File: src/rtl/module_hazard_fwd_ctrl_pkg.sv
// module_hazard_fwd_ctrl_pkg: shared forwarding-select and result-source encodings
package pkg_hazard;
  typedef enum logic [1:0] {FWD_RF = 2'b00, FWD_WB = 2'b01, FWD_MEM = 2'b10} fwd_sel_t;
  localparam logic [1:0] RES_ALU = 2'b00;
  localparam logic [1:0] RES_MEM = 2'b01;
  localparam logic [1:0] RES_PC4 = 2'b10;
endpackage

File: src/rtl/module_hazard_fwd_ctrl_if.sv
// module_hazard_fwd_ctrl_if: pipeline <-> hazard unit signal bundle
interface module_hazard_fwd_ctrl_if #(parameter int REG_AW = 5, parameter int CNT_W = 16);
  logic [REG_AW-1:0] rs1_d_i, rs2_d_i, rd_d_i;
  logic              reg_write_d_i;
  logic [1:0]        result_src_d_i;
  logic              pc_src_e_i, mem_req_m_i, mem_ready_i;
  logic [1:0]        fwd_a_e_o, fwd_b_e_o;
  logic              stall_f_o, stall_d_o, stall_e_o, stall_m_o;
  logic              flush_d_o, flush_e_o, flush_w_o;
  logic [CNT_W-1:0]  stall_cnt_o;
  modport master (
    output rs1_d_i, rs2_d_i, rd_d_i, reg_write_d_i, result_src_d_i, pc_src_e_i, mem_req_m_i, mem_ready_i,
    input  fwd_a_e_o, fwd_b_e_o, stall_f_o, stall_d_o, stall_e_o, stall_m_o,
           flush_d_o, flush_e_o, flush_w_o, stall_cnt_o
  );
  modport slave (
    input  rs1_d_i, rs2_d_i, rd_d_i, reg_write_d_i, result_src_d_i, pc_src_e_i, mem_req_m_i, mem_ready_i,
    output fwd_a_e_o, fwd_b_e_o, stall_f_o, stall_d_o, stall_e_o, stall_m_o,
           flush_d_o, flush_e_o, flush_w_o, stall_cnt_o
  );
endinterface

File: src/rtl/module_hazard_shadow_reg.sv
// module_hazard_shadow_reg: pipeline shadow register with hold (en=0) and bubble insert (clr)
module module_hazard_shadow_reg #(parameter int WIDTH = 1) (
  input  logic             clk_i,
  input  logic             rst_n_i,
  input  logic             en,
  input  logic             clr,
  input  logic [WIDTH-1:0] d,
  output logic [WIDTH-1:0] q
);
  always_ff @(posedge clk_i or negedge rst_n_i)
    if (!rst_n_i) q <= '0;
    else if (clr) q <= '0;
    else if (en) q <= d;
endmodule

File: src/rtl/module_hazard_fwd_ctrl.sv
// module_hazard_fwd_ctrl: EX forwarding selects, load-use/memory-wait stalls, branch flushes
// and a saturating stall-cycle counter, driven from a shadow pipeline of register IDs.
module module_hazard_fwd_ctrl
  import pkg_hazard::*;
#(parameter int REG_AW = 5, parameter int CNT_W = 16) (
  input logic clk_i,
  input logic rst_n_i,
  module_hazard_fwd_ctrl_if.slave hz
);
  logic [REG_AW-1:0] rs1_e, rs2_e, rd_e, rd_m, rd_w;
  logic              rw_e, ld_e, rw_m, rw_w;
  logic              lwstall, memwait, branch;
  logic [CNT_W-1:0]  cnt;
  module_hazard_shadow_reg #(.WIDTH(3*REG_AW+2)) u_e (
    .clk_i(clk_i), .rst_n_i(rst_n_i), .en(!memwait), .clr(hz.flush_e_o),
    .d({hz.rs1_d_i, hz.rs2_d_i, hz.rd_d_i, hz.reg_write_d_i, hz.result_src_d_i == RES_MEM}),
    .q({rs1_e, rs2_e, rd_e, rw_e, ld_e})
  );
  module_hazard_shadow_reg #(.WIDTH(REG_AW+1)) u_m (
    .clk_i(clk_i), .rst_n_i(rst_n_i), .en(!memwait), .clr(1'b0),
    .d({rd_e, rw_e}), .q({rd_m, rw_m})
  );
  module_hazard_shadow_reg #(.WIDTH(REG_AW+1)) u_w (
    .clk_i(clk_i), .rst_n_i(rst_n_i), .en(1'b1), .clr(hz.flush_w_o),
    .d({rd_m, rw_m}), .q({rd_w, rw_w})
  );
  // raw inputs are gated by rst_n_i so every output is quiet while reset is held
  assign memwait = rst_n_i & hz.mem_req_m_i & !hz.mem_ready_i;
  assign lwstall = ld_e & (|rd_e) & ((rd_e == hz.rs1_d_i) | (rd_e == hz.rs2_d_i));
  assign branch  = rst_n_i & hz.pc_src_e_i & !memwait;
  assign hz.fwd_a_e_o = (rw_m && rd_m != '0 && rd_m == rs1_e) ? FWD_MEM :
                        (rw_w && rd_w != '0 && rd_w == rs1_e) ? FWD_WB : FWD_RF;
  assign hz.fwd_b_e_o = (rw_m && rd_m != '0 && rd_m == rs2_e) ? FWD_MEM :
                        (rw_w && rd_w != '0 && rd_w == rs2_e) ? FWD_WB : FWD_RF;
  assign hz.stall_f_o = memwait | lwstall;
  assign hz.stall_d_o = memwait | lwstall;
  assign hz.stall_e_o = memwait;
  assign hz.stall_m_o = memwait;
  assign hz.flush_d_o = branch;
  assign hz.flush_e_o = branch | (lwstall & !memwait);
  assign hz.flush_w_o = memwait;
  assign hz.stall_cnt_o = cnt;
  always_ff @(posedge clk_i or negedge rst_n_i)
    if (!rst_n_i) cnt <= '0;
    else if (hz.stall_f_o && !(&cnt)) cnt <= cnt + 1'b1;
endmodule
File: src/flat_wrapper.sv
// flat-port wrapper written by rule: the top's interface ports become plain ports
module module_hazard_fwd_ctrl_flat import pkg_hazard::*;
#(parameter int REG_AW = 5, parameter int CNT_W = 16)
  (clk_i, rst_n_i, hz_rs1_d_i, hz_rs2_d_i, hz_rd_d_i, hz_reg_write_d_i, hz_result_src_d_i, hz_pc_src_e_i, hz_mem_req_m_i, hz_mem_ready_i, hz_fwd_a_e_o, hz_fwd_b_e_o, hz_stall_f_o, hz_stall_d_o, hz_stall_e_o, hz_stall_m_o, hz_flush_d_o, hz_flush_e_o, hz_flush_w_o, hz_stall_cnt_o);
  module_hazard_fwd_ctrl_if #(.REG_AW(REG_AW), .CNT_W(CNT_W)) hz_i ();
  input logic clk_i;
  input logic rst_n_i;
  input wire logic [$bits(hz_i.rs1_d_i)-1:0] hz_rs1_d_i;
  input wire logic [$bits(hz_i.rs2_d_i)-1:0] hz_rs2_d_i;
  input wire logic [$bits(hz_i.rd_d_i)-1:0] hz_rd_d_i;
  input wire logic [$bits(hz_i.reg_write_d_i)-1:0] hz_reg_write_d_i;
  input wire logic [$bits(hz_i.result_src_d_i)-1:0] hz_result_src_d_i;
  input wire logic [$bits(hz_i.pc_src_e_i)-1:0] hz_pc_src_e_i;
  input wire logic [$bits(hz_i.mem_req_m_i)-1:0] hz_mem_req_m_i;
  input wire logic [$bits(hz_i.mem_ready_i)-1:0] hz_mem_ready_i;
  output wire logic [$bits(hz_i.fwd_a_e_o)-1:0] hz_fwd_a_e_o;
  output wire logic [$bits(hz_i.fwd_b_e_o)-1:0] hz_fwd_b_e_o;
  output wire logic [$bits(hz_i.stall_f_o)-1:0] hz_stall_f_o;
  output wire logic [$bits(hz_i.stall_d_o)-1:0] hz_stall_d_o;
  output wire logic [$bits(hz_i.stall_e_o)-1:0] hz_stall_e_o;
  output wire logic [$bits(hz_i.stall_m_o)-1:0] hz_stall_m_o;
  output wire logic [$bits(hz_i.flush_d_o)-1:0] hz_flush_d_o;
  output wire logic [$bits(hz_i.flush_e_o)-1:0] hz_flush_e_o;
  output wire logic [$bits(hz_i.flush_w_o)-1:0] hz_flush_w_o;
  output wire logic [$bits(hz_i.stall_cnt_o)-1:0] hz_stall_cnt_o;
  assign hz_i.rs1_d_i = hz_rs1_d_i;
  assign hz_i.rs2_d_i = hz_rs2_d_i;
  assign hz_i.rd_d_i = hz_rd_d_i;
  assign hz_i.reg_write_d_i = hz_reg_write_d_i;
  assign hz_i.result_src_d_i = hz_result_src_d_i;
  assign hz_i.pc_src_e_i = hz_pc_src_e_i;
  assign hz_i.mem_req_m_i = hz_mem_req_m_i;
  assign hz_i.mem_ready_i = hz_mem_ready_i;
  assign hz_fwd_a_e_o = hz_i.fwd_a_e_o;
  assign hz_fwd_b_e_o = hz_i.fwd_b_e_o;
  assign hz_stall_f_o = hz_i.stall_f_o;
  assign hz_stall_d_o = hz_i.stall_d_o;
  assign hz_stall_e_o = hz_i.stall_e_o;
  assign hz_stall_m_o = hz_i.stall_m_o;
  assign hz_flush_d_o = hz_i.flush_d_o;
  assign hz_flush_e_o = hz_i.flush_e_o;
  assign hz_flush_w_o = hz_i.flush_w_o;
  assign hz_stall_cnt_o = hz_i.stall_cnt_o;
  module_hazard_fwd_ctrl #(.REG_AW(REG_AW), .CNT_W(CNT_W)) u_core (.clk_i(clk_i), .rst_n_i(rst_n_i), .hz(hz_i));
endmodule
File: config.mk
export PLATFORM = ihp-sg13g2
export DESIGN_NAME = module_hazard_fwd_ctrl_flat
export DESIGN_NICKNAME = d
export VERILOG_FILES = /design/src/rtl/module_hazard_fwd_ctrl_pkg.sv /design/src/rtl/module_hazard_fwd_ctrl_if.sv /design/src/rtl/module_hazard_shadow_reg.sv /design/src/rtl/module_hazard_fwd_ctrl.sv /design/src/flat_wrapper.sv
export SDC_FILE = /design/constraint.sdc
export NUM_CORES = 1
export LEC_CHECK = 0
export BUFFER_PORTS_ARGS = -buffer_cell sg13g2_buf_2
export CAP_MARGIN = 25
export CORE_MARGIN = 22
export CORE_UTILIZATION = 45
export DETAILED_ROUTE_END_ITERATION = 8
export PLACE_DENSITY_LB_ADDON = 0.1
export SETUP_SLACK_MARGIN = 0.15
export SLEW_MARGIN = 20
export SYNTH_ARGS = -nofsm -noshare
export SYNTH_HDL_FRONTEND = slang
export SYNTH_SLANG_ARGS = --single-unit
File: constraint.sdc
create_clock -name clk_i -period 2.3 [get_ports clk_i]
set_input_delay 0.575 -clock clk_i [delete_from_list [all_inputs] [get_ports clk_i]]
set_output_delay 0.575 -clock clk_i [all_outputs]
set_load 0.02 [all_outputs]
# Yosys cells after proc, flatten, opt, wreduce, memory -nomap -nowiden
# Index checks and enable logic that the tools add are counted.
[word_totals] wordCells=44 ff_bits=45 out_inout_bits=27 in_bits=23
[classes] eq_ne=8 n_reduce_logical=14 add_sub_neg=1 n_mux=7 bitwise_logic=10
[op_table] op="17-bit two-way mux" n=2
[op_table] op="5-bit == test" n=6
[op_table] op="16-bit by 1-bit adder with 16-bit output, second input constant" n=1
[op_table] op="16-bit AND reduction" n=1
[op_table] op="5-bit nonzero test" n=2
[op_table] op="1-bit AND" n=7
[op_table] op="1-bit logical AND" n=7
[op_table] op="6-bit two-way mux" n=1
[op_table] op="5-bit OR reduction" n=1
[op_table] op="2-bit two-way mux" n=2
[op_table] op="1-bit zero test" n=3
[op_table] op="1-bit bitwise OR" n=3
[op_table] op="2-bit by 1-bit == test with 1-bit output, second input constant" n=1
[op_table] op="1-bit two-way mux" n=2
[op_table] op="2-bit != test, second input constant" n=1

# Depth between registers and ports, before layout
# Gate-level depths: netlist of the first run.
[depth] ltp_word=6 ltp_mapped=8

# Cells and area by module
# From an unflattened synthesis of the first run, not the netlist that was laid out.
[hier_totals] cells_unflattened=256 area_unflattened_um2=4608.5
[by_module_without_submodules] mod="module_hazard_fwd_ctrl" seq_area_each_um2=783.8 area_per_inst_um2=2144.6 cells_each=132 instances=1
[by_module_without_submodules] mod="module_hazard_shadow_reg at u_core.u_e" seq_area_each_um2=832.8 area_per_inst_um2=1524.1 cells_each=74 instances=1
[by_module_without_submodules] mod="module_hazard_shadow_reg at u_core.u_m ..." seq_area_each_um2=293.9 area_per_inst_um2=469.9 cells_each=25 instances=2

# Worst setup path after synthesis of the first run
# OpenSTA, ideal clock, no wires.
[synth_timing] path_type="input to output" from="input hz_rs1_d_i[4]" to="output hz_stall_f_o" stages=6 arrival_ns=1.389 setup_slack_ns=0.336 path_cell_list="xor2_1 > nor3_2 > a22oi_1 > o21ai_1 > buf_4 > buf_1"
[synth_between] elab_chain_cells=4
[synth_lines] element="from (decl)" line_no="flat_wrapper.sv:8" text="input wire logic [$bits(hz_i.rs1_d_i)-1:0] hz_rs1_d_i;"
[synth_lines] element="5-bit == test" line_no="module_hazard_fwd_ctrl.sv:29" text="assign lwstall = ld_e & (|rd_e) & ((rd_e == hz.rs1_d_i) | (rd_e == hz.rs2_d_i));"
[synth_lines] element="1-bit bitwise OR" line_no="module_hazard_fwd_ctrl.sv:29"
[synth_lines] element="1-bit AND" line_no="module_hazard_fwd_ctrl.sv:29"
[synth_lines] element="1-bit bitwise OR"
[synth_lines] element="to (decl)" line_no="flat_wrapper.sv:18" text="output wire logic [$bits(hz_i.stall_f_o)-1:0] hz_stall_f_o;"
# No other way between the ends.

# Final worst setup path of the first run
[layout_timing] from="input hz_rs2_d_i[3]" to="output hz_stall_f_o"
[layout_between] elab_chain_cells=4
[layout_lines] element="from (decl)" line_no="flat_wrapper.sv:9" text="input wire logic [$bits(hz_i.rs2_d_i)-1:0] hz_rs2_d_i;"
[layout_lines] element="5-bit == test" line_no="module_hazard_fwd_ctrl.sv:29"
[layout_lines] element="1-bit bitwise OR" line_no="module_hazard_fwd_ctrl.sv:29"
[layout_lines] element="1-bit AND" line_no="module_hazard_fwd_ctrl.sv:29"
[layout_lines] element="1-bit bitwise OR" line_no="module_hazard_fwd_ctrl.sv:35" text="assign hz.stall_f_o = memwait | lwstall;"
# No other way between the ends.

==> results of run 1 <==
metal layers:
metal	wire (um)	share of wire, %	global-route usage (%)	vias up
Metal1	-	-	-	899
Metal2	4044	52	13.46	783
Metal3	3593	46	9.466	15
Metal4	103	1.3	0	0
Metal5	0	0	0	-
cells by family after synthesis:
kind of cell / synth area share, %
flip-flops: 53.46
buffers and inverters: 2.596
AND/OR/NAND/NOR: 18.35
XOR/XNOR: 13.73
AO/OA/AOI/OAI: 8.752
multiplexers: 3.124
Yosys cell counts, drive strengths merged, types with 4 or more instances:
library cell / instances / area, um2
a21o: 18 / 228.6
o21ai: 8 / 72.58
buf: 9 / 79.83
nand4: 6 / 65.32
nand3: 7 / 63.50
dfrbpq: 45 / 2204
nand2: 4 / 29.03
xor2: 25 / 362.9
mux2: 7 / 128.8
nor4: 4 / 43.55
and2: 28 / 254.0
nor2: 8 / 61.69
xnor2: 14 / 203.2
or4: 5 / 72.58
inv: 5 / 27.22
critical path: cells and delay by family:
family	cells	cell delay, ns
buf+inv	3	0.40
compound gates	2	0.26
xor+xnor	1	0.11
simple gates	1	0.11
sequential cells by signal (all words and copies together), names as in the netlist:
| signal | cells |
|---|---|
| u_core.u_e.q | 17 |
| u_core.u_w.q | 6 |
| u_core.u_m.q | 6 |
| u_core.hz.stall_cnt_o | 16 |
per-stage QoR:
| step | worst slack (ns) | utilization [%] | power, W |
|---|---|---|---|
| 2_1_floorplan | 0.3356 | - | 0.001413 |
| 3_3_place_gp | 0.2891 | 51.02 | 0.001528 |
| 3_5_place_dp | 0.2673 | 51.02 | 0.001530 |
| 4_1_cts | 0.2570 | 52.64 | 0.001855 |
| 5_1_grt | 0.2017 | 52.64 | 0.001915 |
| 6_report | 0.2563 | 52.64 | 0.001837 |
cell type report:
type                            count  area, um2
Sequential cell                    45       2205
Clock inverter                      3      16.33
Timing Repair Buffer               65      560.7
Fill cell                         528       4275
Clock buffer                        9      130.6
Multi-Input combinational cell    153       1813
Inverter                            5      27.22
cell usage in the layout (no fill, tap or decap), types with 4 or more instances in the layout:
cell type,count
nor2_1,7
xor2_1,25
nand2_1,4
nand3_1,7
buf_1,16
buf_2,49
mux2_1,6
dfrbpq_1,45
buf_4,9
xnor2_1,14
a21o_1,18
nand4_1,6
nor4_1,4
or4_1,5
o21ai_1,8
and2_1,28
inv_1,8
worst max-delay path by stage:
stage,startpoint,end,cells past startpoint
6_report,hz_rs2_d_i[3],hz_stall_f_o,7
5_1_grt,hz_rs2_d_i[3],hz_stall_f_o,7
4_1_cts,hz_rs2_d_i[3],hz_stall_f_o,7
3_5_place_dp,hz_rs2_d_i[3],hz_stall_f_o,7
3_3_place_gp,hz_rs1_d_i[3],hz_stall_f_o,7
2_1_floorplan,hz_rs1_d_i[4],hz_stall_f_o,6
power by group through the flow:
stage	registers [W]	logic, W	clock network, W
finish	0.00126	0.000259	0.000319
global placement	0.00127	0.000261	0
global route	0.00127	0.000284	0.000362
detailed placement	0.00127	0.000261	0
floorplan	0.00128	0.000134	0
CTS	0.00126	0.000263	0.000332
==> impl_metrics.yaml, run 1 <==
setup_path:
  critPathCaptureType: "output port"
  r2r_cells: 9
  crit_required_ns: 1.73
  crit_path_cell_trace: "buf_2 > xor2_1 > nor3_2 > a22oi_1 > o21ai_1 > buf_1 > buf_2"
  r2r-start: "u_core.u_e.q[6]"
  rr_endpoint: "u_core.hz.stall_cnt_o[10]"
  r2r_slack_ns: 0.71
  crit_path_start_kind: "input pin"
  max_stage_delay_ns: 0.18
  slowest_stage: "buf_1"
  critPathMaxFanout: 8
  crit_arrival_ns: 1.47
  crit_type: "input pin to output port"
  critPathMostFrequentCell: "buf_2"
placed_design:
  dp_cells: 268
  portBuffers: 49
  dpl.hpwl_um: 5992
  place.gp.congestion: 0.5266
  placed_cell_area_um2: 4605
synthesis:
  syn_area_um2: 4124
  synth_area_per_cell_um2: 19.45
  synthFlopType: "dfrbpq_1"
  yosys_warnings: 1
  synth_cell_types: 27
  ys_seq_area_share_pct: 53.46
  netlist_instances: 212
  synth.ff_latch_count: 45
  synth_fp_nets: 235
clock_tree:
  insertion_delay_ns: 0.22
  holdBufCountCts: 0
  clkTransAtPathRegs_ns: 0.05
  ctsLongestPathBuffers: 2
  cts_tree: "built"
  htreeDepth: 3
  cts_buffers: 9
  cts_num_sinks: 45
  postCtsSetupBuffers: 0
  cts_root_buf: "buf_4"
  post_cts_resized: 0
drt:
  drc: 0
  wl_um: 7741
  drtIter0Drc: 106
  drtAntennaViolNets: 0
  vias: 1697
  wl_per_cell_um: 27.65
  routed_via_density: 6.061
  firstDrtPassIters: 4
floorplanning:
  coreArea_um2: 9027
  dieArea_um2: 19520
  die_h_um: 139.7
  ios: 50
  initial_utilization_pct: 45.69
  fp.dieW_um: 139.7
  rows: 25
  tapCellCount: 0
sta:
  hold_viol: 0
  slew_headroom_pct: 90.81
  rsz0062_at_grt: "false"
  worst_pin_slew_ns: 0.2304
  holdWs_ns: 0.2957
  tns_ns: 0
  drv_slew: 0
  setup-violations-final: 0
  min_period_over_period_pct: 88.86
  fmax_mhz: 489.3
  post-route-min-period_ns: 2.044
  finalClockSkew_ns: 0.005161
  fanout_violations: 0
run:
  maxCapViolations: 0
grt:
  grt_pass1_vias: 1882
  track_usage_pct: 5.618
  grt_start_max_net_pins: 9
  grt_pass1_wl_um: 11980
  antenna_found_initial: 0
  overflow: 0
power_and_ir_drop:
  powerDensity_nw_per_um2: 386.6
  comb_power_share_pct: 14.1
  switching_share_pct: 20.81
  internal-power_w: 0.001454
  power.switching_w: 0.0003823
  p_seq_share_pct: 68.6
  vdd_drop_max_mv: 2.304
  leakage_nw: 286.7
  clkPwrFrac_pct: 17.4
worst_hold_path:
  hold_end: "u_core.hz.stall_cnt_o[10]"
  hp-class: "flip-flop to flip-flop"
  holdCritStartpoint: "u_core.hz.stall_cnt_o[10]"
  min_path_cells: 1
layout:
  finalNetCount: 302
  diodes: 0
  layout-drive-gt1-share_pct: 22.14
  synthToLayoutAreaGrowth_pct: 15.22
  final_cells: 280
  fin_area_um2: 4752
run_status:
  status: "finished clean"
Power figures use the tool's default switching activity.
==> inputs of run 2 (changes only) <==
--- a/config.mk
+++ b/config.mk
@@ -10,9 +10,11 @@
 export CORE_MARGIN = 22
 export CORE_UTILIZATION = 45
 export DETAILED_ROUTE_END_ITERATION = 8
+export GPL_TIMING_DRIVEN = 0
 export PLACE_DENSITY_LB_ADDON = 0.1
 export SETUP_SLACK_MARGIN = 0.15
 export SLEW_MARGIN = 20
 export SYNTH_ARGS = -nofsm -noshare
 export SYNTH_HDL_FRONTEND = slang
+export SYNTH_HIERARCHICAL = 1
 export SYNTH_SLANG_ARGS = --single-unit
==> run 2 against run 1 <==
Clock skew rose by 0.00090 ns. Maximum frequency fell by 0.88%. Count of clock-buffer cells in the layout did not move. Clock power rose by 1%. Wire length rose by 20%. Critical endpoint unchanged. Via count rose by 19%. Area after synthesis rose by 12%. Combinational power fell by 2%. Register-to-register slack got worse by 0.02 ns. Hold slack got worse by 0.0012 ns. Largest cell class unchanged.
==> impl_metrics.yaml, run 2 <==
floorplanning:
  coreArea_um2: 9907
  initial_utilization_pct: 46.52
  fp.dieW_um: 145.2
  tapCellCount: 0
  rows: 26
  ios: 50
  dieArea_um2: 21080
  die_h_um: 145.2
drt:
  drtIter0Drc: 80
  wl_metal3_um: 4356
  drtAntennaViolNets: 0
  drc: 0
  drt-metal2-wl_um: 4939
  vias: 2025
  firstDrtPassIters: 4
  wl_metal4_um: 27
  wl_per_cell_um: 27.02
  wl_um: 9323
  routed_via_density: 5.870
sta:
  tns_ns: 0
  hold_viol: 0
  drv_slew: 0
  min_period_over_period_pct: 89.64
  post-route-min-period_ns: 2.062
  rsz0062_at_grt: "false"
  finalClockSkew_ns: 0.006059
  slew_headroom_pct: 89.67
  fanout_violations: 0
  worst_pin_slew_ns: 0.2591
  setup-violations-final: 0
  holdWs_ns: 0.2946
  fmax_mhz: 485.0
setup_path:
  max_stage_delay_ns: 0.13
  r2r_slack_ns: 0.69
  r2r_cells: 9
  crit_path_cell_trace: "buf_2 > buf_8 > buf_8 > nand2_2 > nor2_2 > buf_8 > buf_8 > inv_4 > o21ai_1 > buf_8 > buf_2 > buf_8"
  crit_start: "rst_n_i"
  cp-endpoint: "hz_stall_f_o"
  critPathMaxFanout: 8
  crit_path_start_kind: "input pin"
  rr_endpoint: "u_core/u_e/q[9]"
  crit_arrival_ns: 1.49
  crit_type: "input pin to output port"
  crit_required_ns: 1.73
  r2r-start: "u_core/u_e/q[5]"
  critPathCaptureType: "output port"
  slowest_stage: "buf_8"
  critPathMostFrequentCell: "buf_8"
placed_design:
  dpl.hpwl_um: 7240
  placed_cell_area_um2: 5238
  place.gp.congestion: 0.5292
  portBuffers: 49
  dp_cells: 330
clock_tree:
  cts_buffers: 9
  cts_root_buf: "buf_4"
  clkTransAtPathRegs_ns: 0.04
  htreeDepth: 3
  cts_num_sinks: 45
  cts_tree: "built"
  ctsLongestPathBuffers: 2
  holdBufCountCts: 0
  insertion_delay_ns: 0.24
grt:
  overflow: 0
  grt_pass1_wl_um: 14440
  antenna_found_initial: 0
  track_usage_pct: 6.198
  grt_pass1_vias: 2090
  grt_start_max_net_pins: 11
power_and_ir_drop:
  comb_power_share_pct: 14.1
  vdd_drop_max_mv: 4.973
  powerDensity_nw_per_um2: 327.0
  switching_share_pct: 20.26
  leakage_nw: 307.2
  internal-power_w: 0.001433
  clkPwrFrac_pct: 18.0
  power.switching_w: 0.0003641
  p_seq_share_pct: 67.9
layout:
  regArea_um2: 2205
  layout-drive-gt1-share_pct: 26.96
  final_cells: 345
  fin_area_um2: 5498
  synthToLayoutAreaGrowth_pct: 19.29
  multi_input_area_um2: 2101
  fin_util_pct: 55.49
  diodes: 0
  regMostFlops: "u_core/u_e/q"
  largest_reg_flops: 17
  final_common_cell: "buf_2"
  final_cell_mix: "buf_2, dfrbpq_1, nand2_1"
  fillers: 564
  finalNetCount: 367
synthesis:
  syn_area_um2: 4609
  synth_area_per_cell_um2: 18.00
  synth_cell_types: 31
  netlist_instances: 256
  yosys.area.top_type_share_pct: 47.84
  yosys_warnings: 7
  ys_seq_area_share_pct: 47.84
  synthFlopType: "dfrbpq_1"
  synthTopCellsByArea: "dfrbpq_1, xor2_1, nand2b_1"
  synth_commonest_cells: "dfrbpq_1, nand2_1, nand2b_1"
  yosysTopAreaCell: "dfrbpq_1"
  synth.most_common_cell: "dfrbpq_1"
  synth.ff_latch_count: 45
run:
  maxCapViolations: 0
run_status:
  status: "finished clean"
worst_hold_path:
  holdCritStartpoint: "u_core/hz.stall_cnt_o[5]"
  hp-class: "flip-flop to flip-flop"
[run 2: cell count changes after synthesis, sizes merged, moves of 5 or more]
cell,before,now
a21o,18,1
a21oi,3,37
and2,28,7
mux2,7,2
nand2,4,35
nand2b,1,30
[run 2: layout make-up]
cell class / count / area share [%]
tie: 9 / 1.188
sequential: 45 / 40.10
clock buffer: 9 / 2.376
inverter: 1 / 0.1980
buffer: 13 / 5.314
timing repair buffer: 70 / 12.31
multi-input combinational: 195 / 38.22
clock inverter: 3 / 0.2970
[run 2: critical path, delay by kind of cell]
| family | cells | cell delay [ns] |
|---|---|---|
| AOI/OAI and AO/OA | 1 | 0.09 |
| buffers and inverters | 9 | 0.69 |
| and+or+nand+nor | 2 | 0.12 |
[run 2: through the flow]
stage | power (W) | setup slack [ns]
detailed placement | 0.001481 | -0.5412
global placement | 0.001467 | -0.6455
CTS | 0.001812 | 0.1667
floorplan | 0.001373 | 0.2697
global route | 0.001867 | 0.1481
finish | 0.001798 | 0.2382
[run 2: worst min path at each step]
stage | endpoint | slack (ns) | depth (start not counted)
finish | u_core/hz.stall_cnt_o[5] | 0.29 | 1
global placement | u_core/hz.stall_cnt_o[5] | 0.29 | 1
global route | u_core/hz.stall_cnt_o[5] | 0.31 | 1
CTS | u_core/hz.stall_cnt_o[7] | 0.30 | 2
floorplan | u_core/u_m/q[0] | 0.27 | 2
detailed placement | u_core/hz.stall_cnt_o[7] | 0.29 | 2
[run 2: cells by family (layout without fill, tap and decap cells)]
family | Yosys count | count (layout) | synth area share, %
AND/OR/NAND/NOR | 110 | 110 | 21.93
buffers and inverters | 14 | 96 | 6.417
multiplexers | 2 | 2 | 0.7874
other | 2 | 9 | 0.3150
flip-flops | 45 | 45 | 47.84
AO/OA/AOI/OAI | 44 | 44 | 10.43
XOR/XNOR | 39 | 39 | 12.28
[run 2: power by group through the flow]
stage               Combinational [W]  Clock (W)  Sequential [W]
floorplan                    0.000136          0         0.00124
global placement             0.000234          0         0.00123
detailed placement           0.000247          0         0.00123
CTS                          0.000256   0.000335         0.00122
global route                 0.000277   0.000364         0.00123
finish                       0.000254   0.000323         0.00122
[run 2: what timing repair did]
| item | 4_1_cts | 5_1_grt |
|---|---|---|
| gates resized for setup | 15 | 2 |
| endpoints found under the setup margin | 29 | 1 |
| pin swaps | 1 | 1 |
| setup buffers | 2 | 1 |
[run 2: layer usage]
metal / global-route usage (%) / share of wire [%]
Metal2: 15.55 / 53
Metal5: 0 / 0
Metal3: 9.918 / 47
Metal4: 0 / 0.29
==> inputs of run 3 (changes only) <==
--- a/config.mk
+++ b/config.mk
@@ -7,6 +7,8 @@
 export LEC_CHECK = 0
 export BUFFER_PORTS_ARGS = -buffer_cell sg13g2_buf_2
 export CAP_MARGIN = 25
+export CELL_PAD_IN_SITES_DETAIL_PLACEMENT = 1
+export CELL_PAD_IN_SITES_GLOBAL_PLACEMENT = 1
 export CORE_MARGIN = 22
 export CORE_UTILIZATION = 45
 export DETAILED_ROUTE_END_ITERATION = 8
==> run 3 against run 2 <==
Sequential share of layout area shrank 0.12 points. Power grew 0.49%. Clock power grew 2%. Wire length grew 6.7%. Largest power group unchanged. Non-clock buffer count is the same. Sequential power is essentially flat. Die area is the same. Final area grew 0.30%. Critical path depth is the same.
==> impl_metrics.yaml, run 3 (same netlist as run 2, synthesis figures left out) <==
floorplanning:
  coreArea_um2: 9907
  dieArea_um2: 21080
  fp.dieW_um: 145.2
  ios: 50
  tapCellCount: 0
  die_h_um: 145.2
  rows: 26
  initial_utilization_pct: 46.52
drt:
  drtAntennaViolNets: 0
  firstDrtPassIters: 4
  wl_per_cell_um: 28.84
  routed_via_density: 5.867
  vias: 2024
  drtIter0Drc: 123
  wl_um: 9950
  drc: 0
power_and_ir_drop:
  leakage_nw: 275.7
  vdd_drop_max_mv: 6.067
  powerDensity_nw_per_um2: 327.6
setup_path:
  rr_endpoint: "u_core/hz.stall_cnt_o[3]"
  r2r_cells: 9
  r2r-start: "u_core/u_e/q[5]"
  critPathCaptureType: "output port"
  crit_type: "input pin to output port"
  cp-endpoint: "hz_stall_f_o"
  critPathMaxFanout: 8
  crit_start: "rst_n_i"
  crit_arrival_ns: 1.51
  r2r_slack_ns: 0.68
  crit_required_ns: 1.73
  crit_path_start_kind: "input pin"
layout:
  largest_reg_flops: 17
  synthToLayoutAreaGrowth_pct: 19.65
  fillers: 649
  finalNetCount: 367
  final_cell_mix: "buf_2, dfrbpq_1, nand2_1"
  diodes: 0
  final_common_cell: "buf_2"
  layout-drive-gt1-share_pct: 26.38
  regMostFlops: "u_core/u_e/q"
sta:
  post-route-min-period_ns: 2.085
  rsz0062_at_grt: "false"
  min_period_over_period_pct: 90.65
  holdWs_ns: 0.2998
  hold_viol: 0
  drv_slew: 0
  finalClockSkew_ns: 0.003682
  setup-violations-final: 0
  worst_slack_ns: 0.2151
  worst_pin_slew_ns: 0.2568
  slew_headroom_pct: 89.76
  fanout_violations: 0
  fmax_mhz: 479.6
placed_design:
  dpl.hpwl_um: 7801
  portBuffers: 49
  place.gp.congestion: 0.5192
  dp_slack_ns: -0.6077
worst_hold_path:
  hp-class: "flip-flop to flip-flop"
clock_tree:
  clkTransAtPathRegs_ns: 0.04
  cts_buffers: 9
  insertion_delay_ns: 0.23
  ctsLongestPathBuffers: 2
  cts_root_buf: "buf_4"
  htreeDepth: 3
  cts_num_sinks: 45
  cts_tree: "built"
grt:
  track_usage_pct: 6.570
  grt_pass1_vias: 2269
  grt_start_max_net_pins: 11
  grt_pass1_wl_um: 15510
  overflow: 0
  antenna_found_initial: 0
run:
  maxCapViolations: 0
run_status:
  status: "finished clean"
## run 3: changes by cell type in the layout (fill, tap and decap cells not counted)
cell / change
buf_1: +1
buf_2: -1
nand2_1: +1
buf_16: +1
nand2_2: -1
buf_8: -1
## run 3: per-layer routing
| metal | vias up | part of all wire (%) | routed length (um) | GRT usage [%] |
|---|---|---|---|---|
| Metal5 | - | 0 | 0 | 0 |
| Metal4 | 0 | 0.49 | 49 | 0 |
| Metal3 | 8 | 46 | 4545 | 10.64 |
| Metal2 | 946 | 54 | 5355 | 16.31 |
| Metal1 | 1070 | - | - | - |
## run 3: critical path, cell delays in order
cell and delay, ns:
buf_2 0.07, buf_8 0.08, buf_16 0.07, nand2_1 0.06, nor2_2 0.08, buf_8 0.09, buf_8 0.08, inv_4 0.05
o21ai_1 0.08, buf_8 0.12, buf_1 0.08, buf_8 0.08
## run 3: layout make-up
type                    count  area [um2]  share of cell area (%)
plain buffers              13       290.3                   5.265
clock buffers               9       130.6                   2.369
clock inverters             3       16.33                  0.2962
inverters                   1       10.89                  0.1974
multi-input cells         195        2097                   38.04
flip-flops and latches     45        2205                   39.98
tie cells                   9       65.32                   1.185
repair buffers             70       698.5                   12.67
## run 3: how the worst min path moves through the flow
stage | start | end | slack [ns] | cells after the start
finish | u_core/hz.stall_cnt_o[5] | u_core/hz.stall_cnt_o[5] | 0.30 | 1
global route | u_core/hz.stall_cnt_o[12] | u_core/hz.stall_cnt_o[12] | 0.31 | 1
CTS | u_core/hz.stall_cnt_o[5] | u_core/hz.stall_cnt_o[5] | 0.30 | 1
detailed placement | u_core/hz.stall_cnt_o[5] | u_core/hz.stall_cnt_o[5] | 0.29 | 1
global placement | u_core/hz.stall_cnt_o[12] | u_core/hz.stall_cnt_o[12] | 0.28 | 1
floorplan | u_core/u_e/q[1] | u_core/u_m/q[0] | 0.27 | 2
## run 3: where the power goes
part	switching [W]	total, W	internal [W]
Clock	0.000181	0.000329	0.000148
Combinational	0.000125	0.000257	0.000132
Sequential	0.0000659	0.00122	0.00115
## run 3: timing repair
item                                    4_1_cts  5_1_grt
resized for setup                            15        1
hold buffers                                  0        0
gates cloned                                  0        0
setup buffers                                 3        0
endpoints found under the setup margin       36        1
pin swaps                                     1        1
## run 3: stage by stage
stage	setup TNS (ns)	instance area [um2]	util [%]	total power [W]	instances
6_report	0	5514	55.66	0.001807	345
5_1_grt	0	5514	55.66	0.001881	345
4_1_cts	0	5505	55.57	0.001820	345
3_5_place_dp	-9.548	5238	52.88	0.001483	330
3_3_place_gp	-6.062	5108	51.56	0.001467	312
2_1_floorplan	0	4663	-	0.001373	263
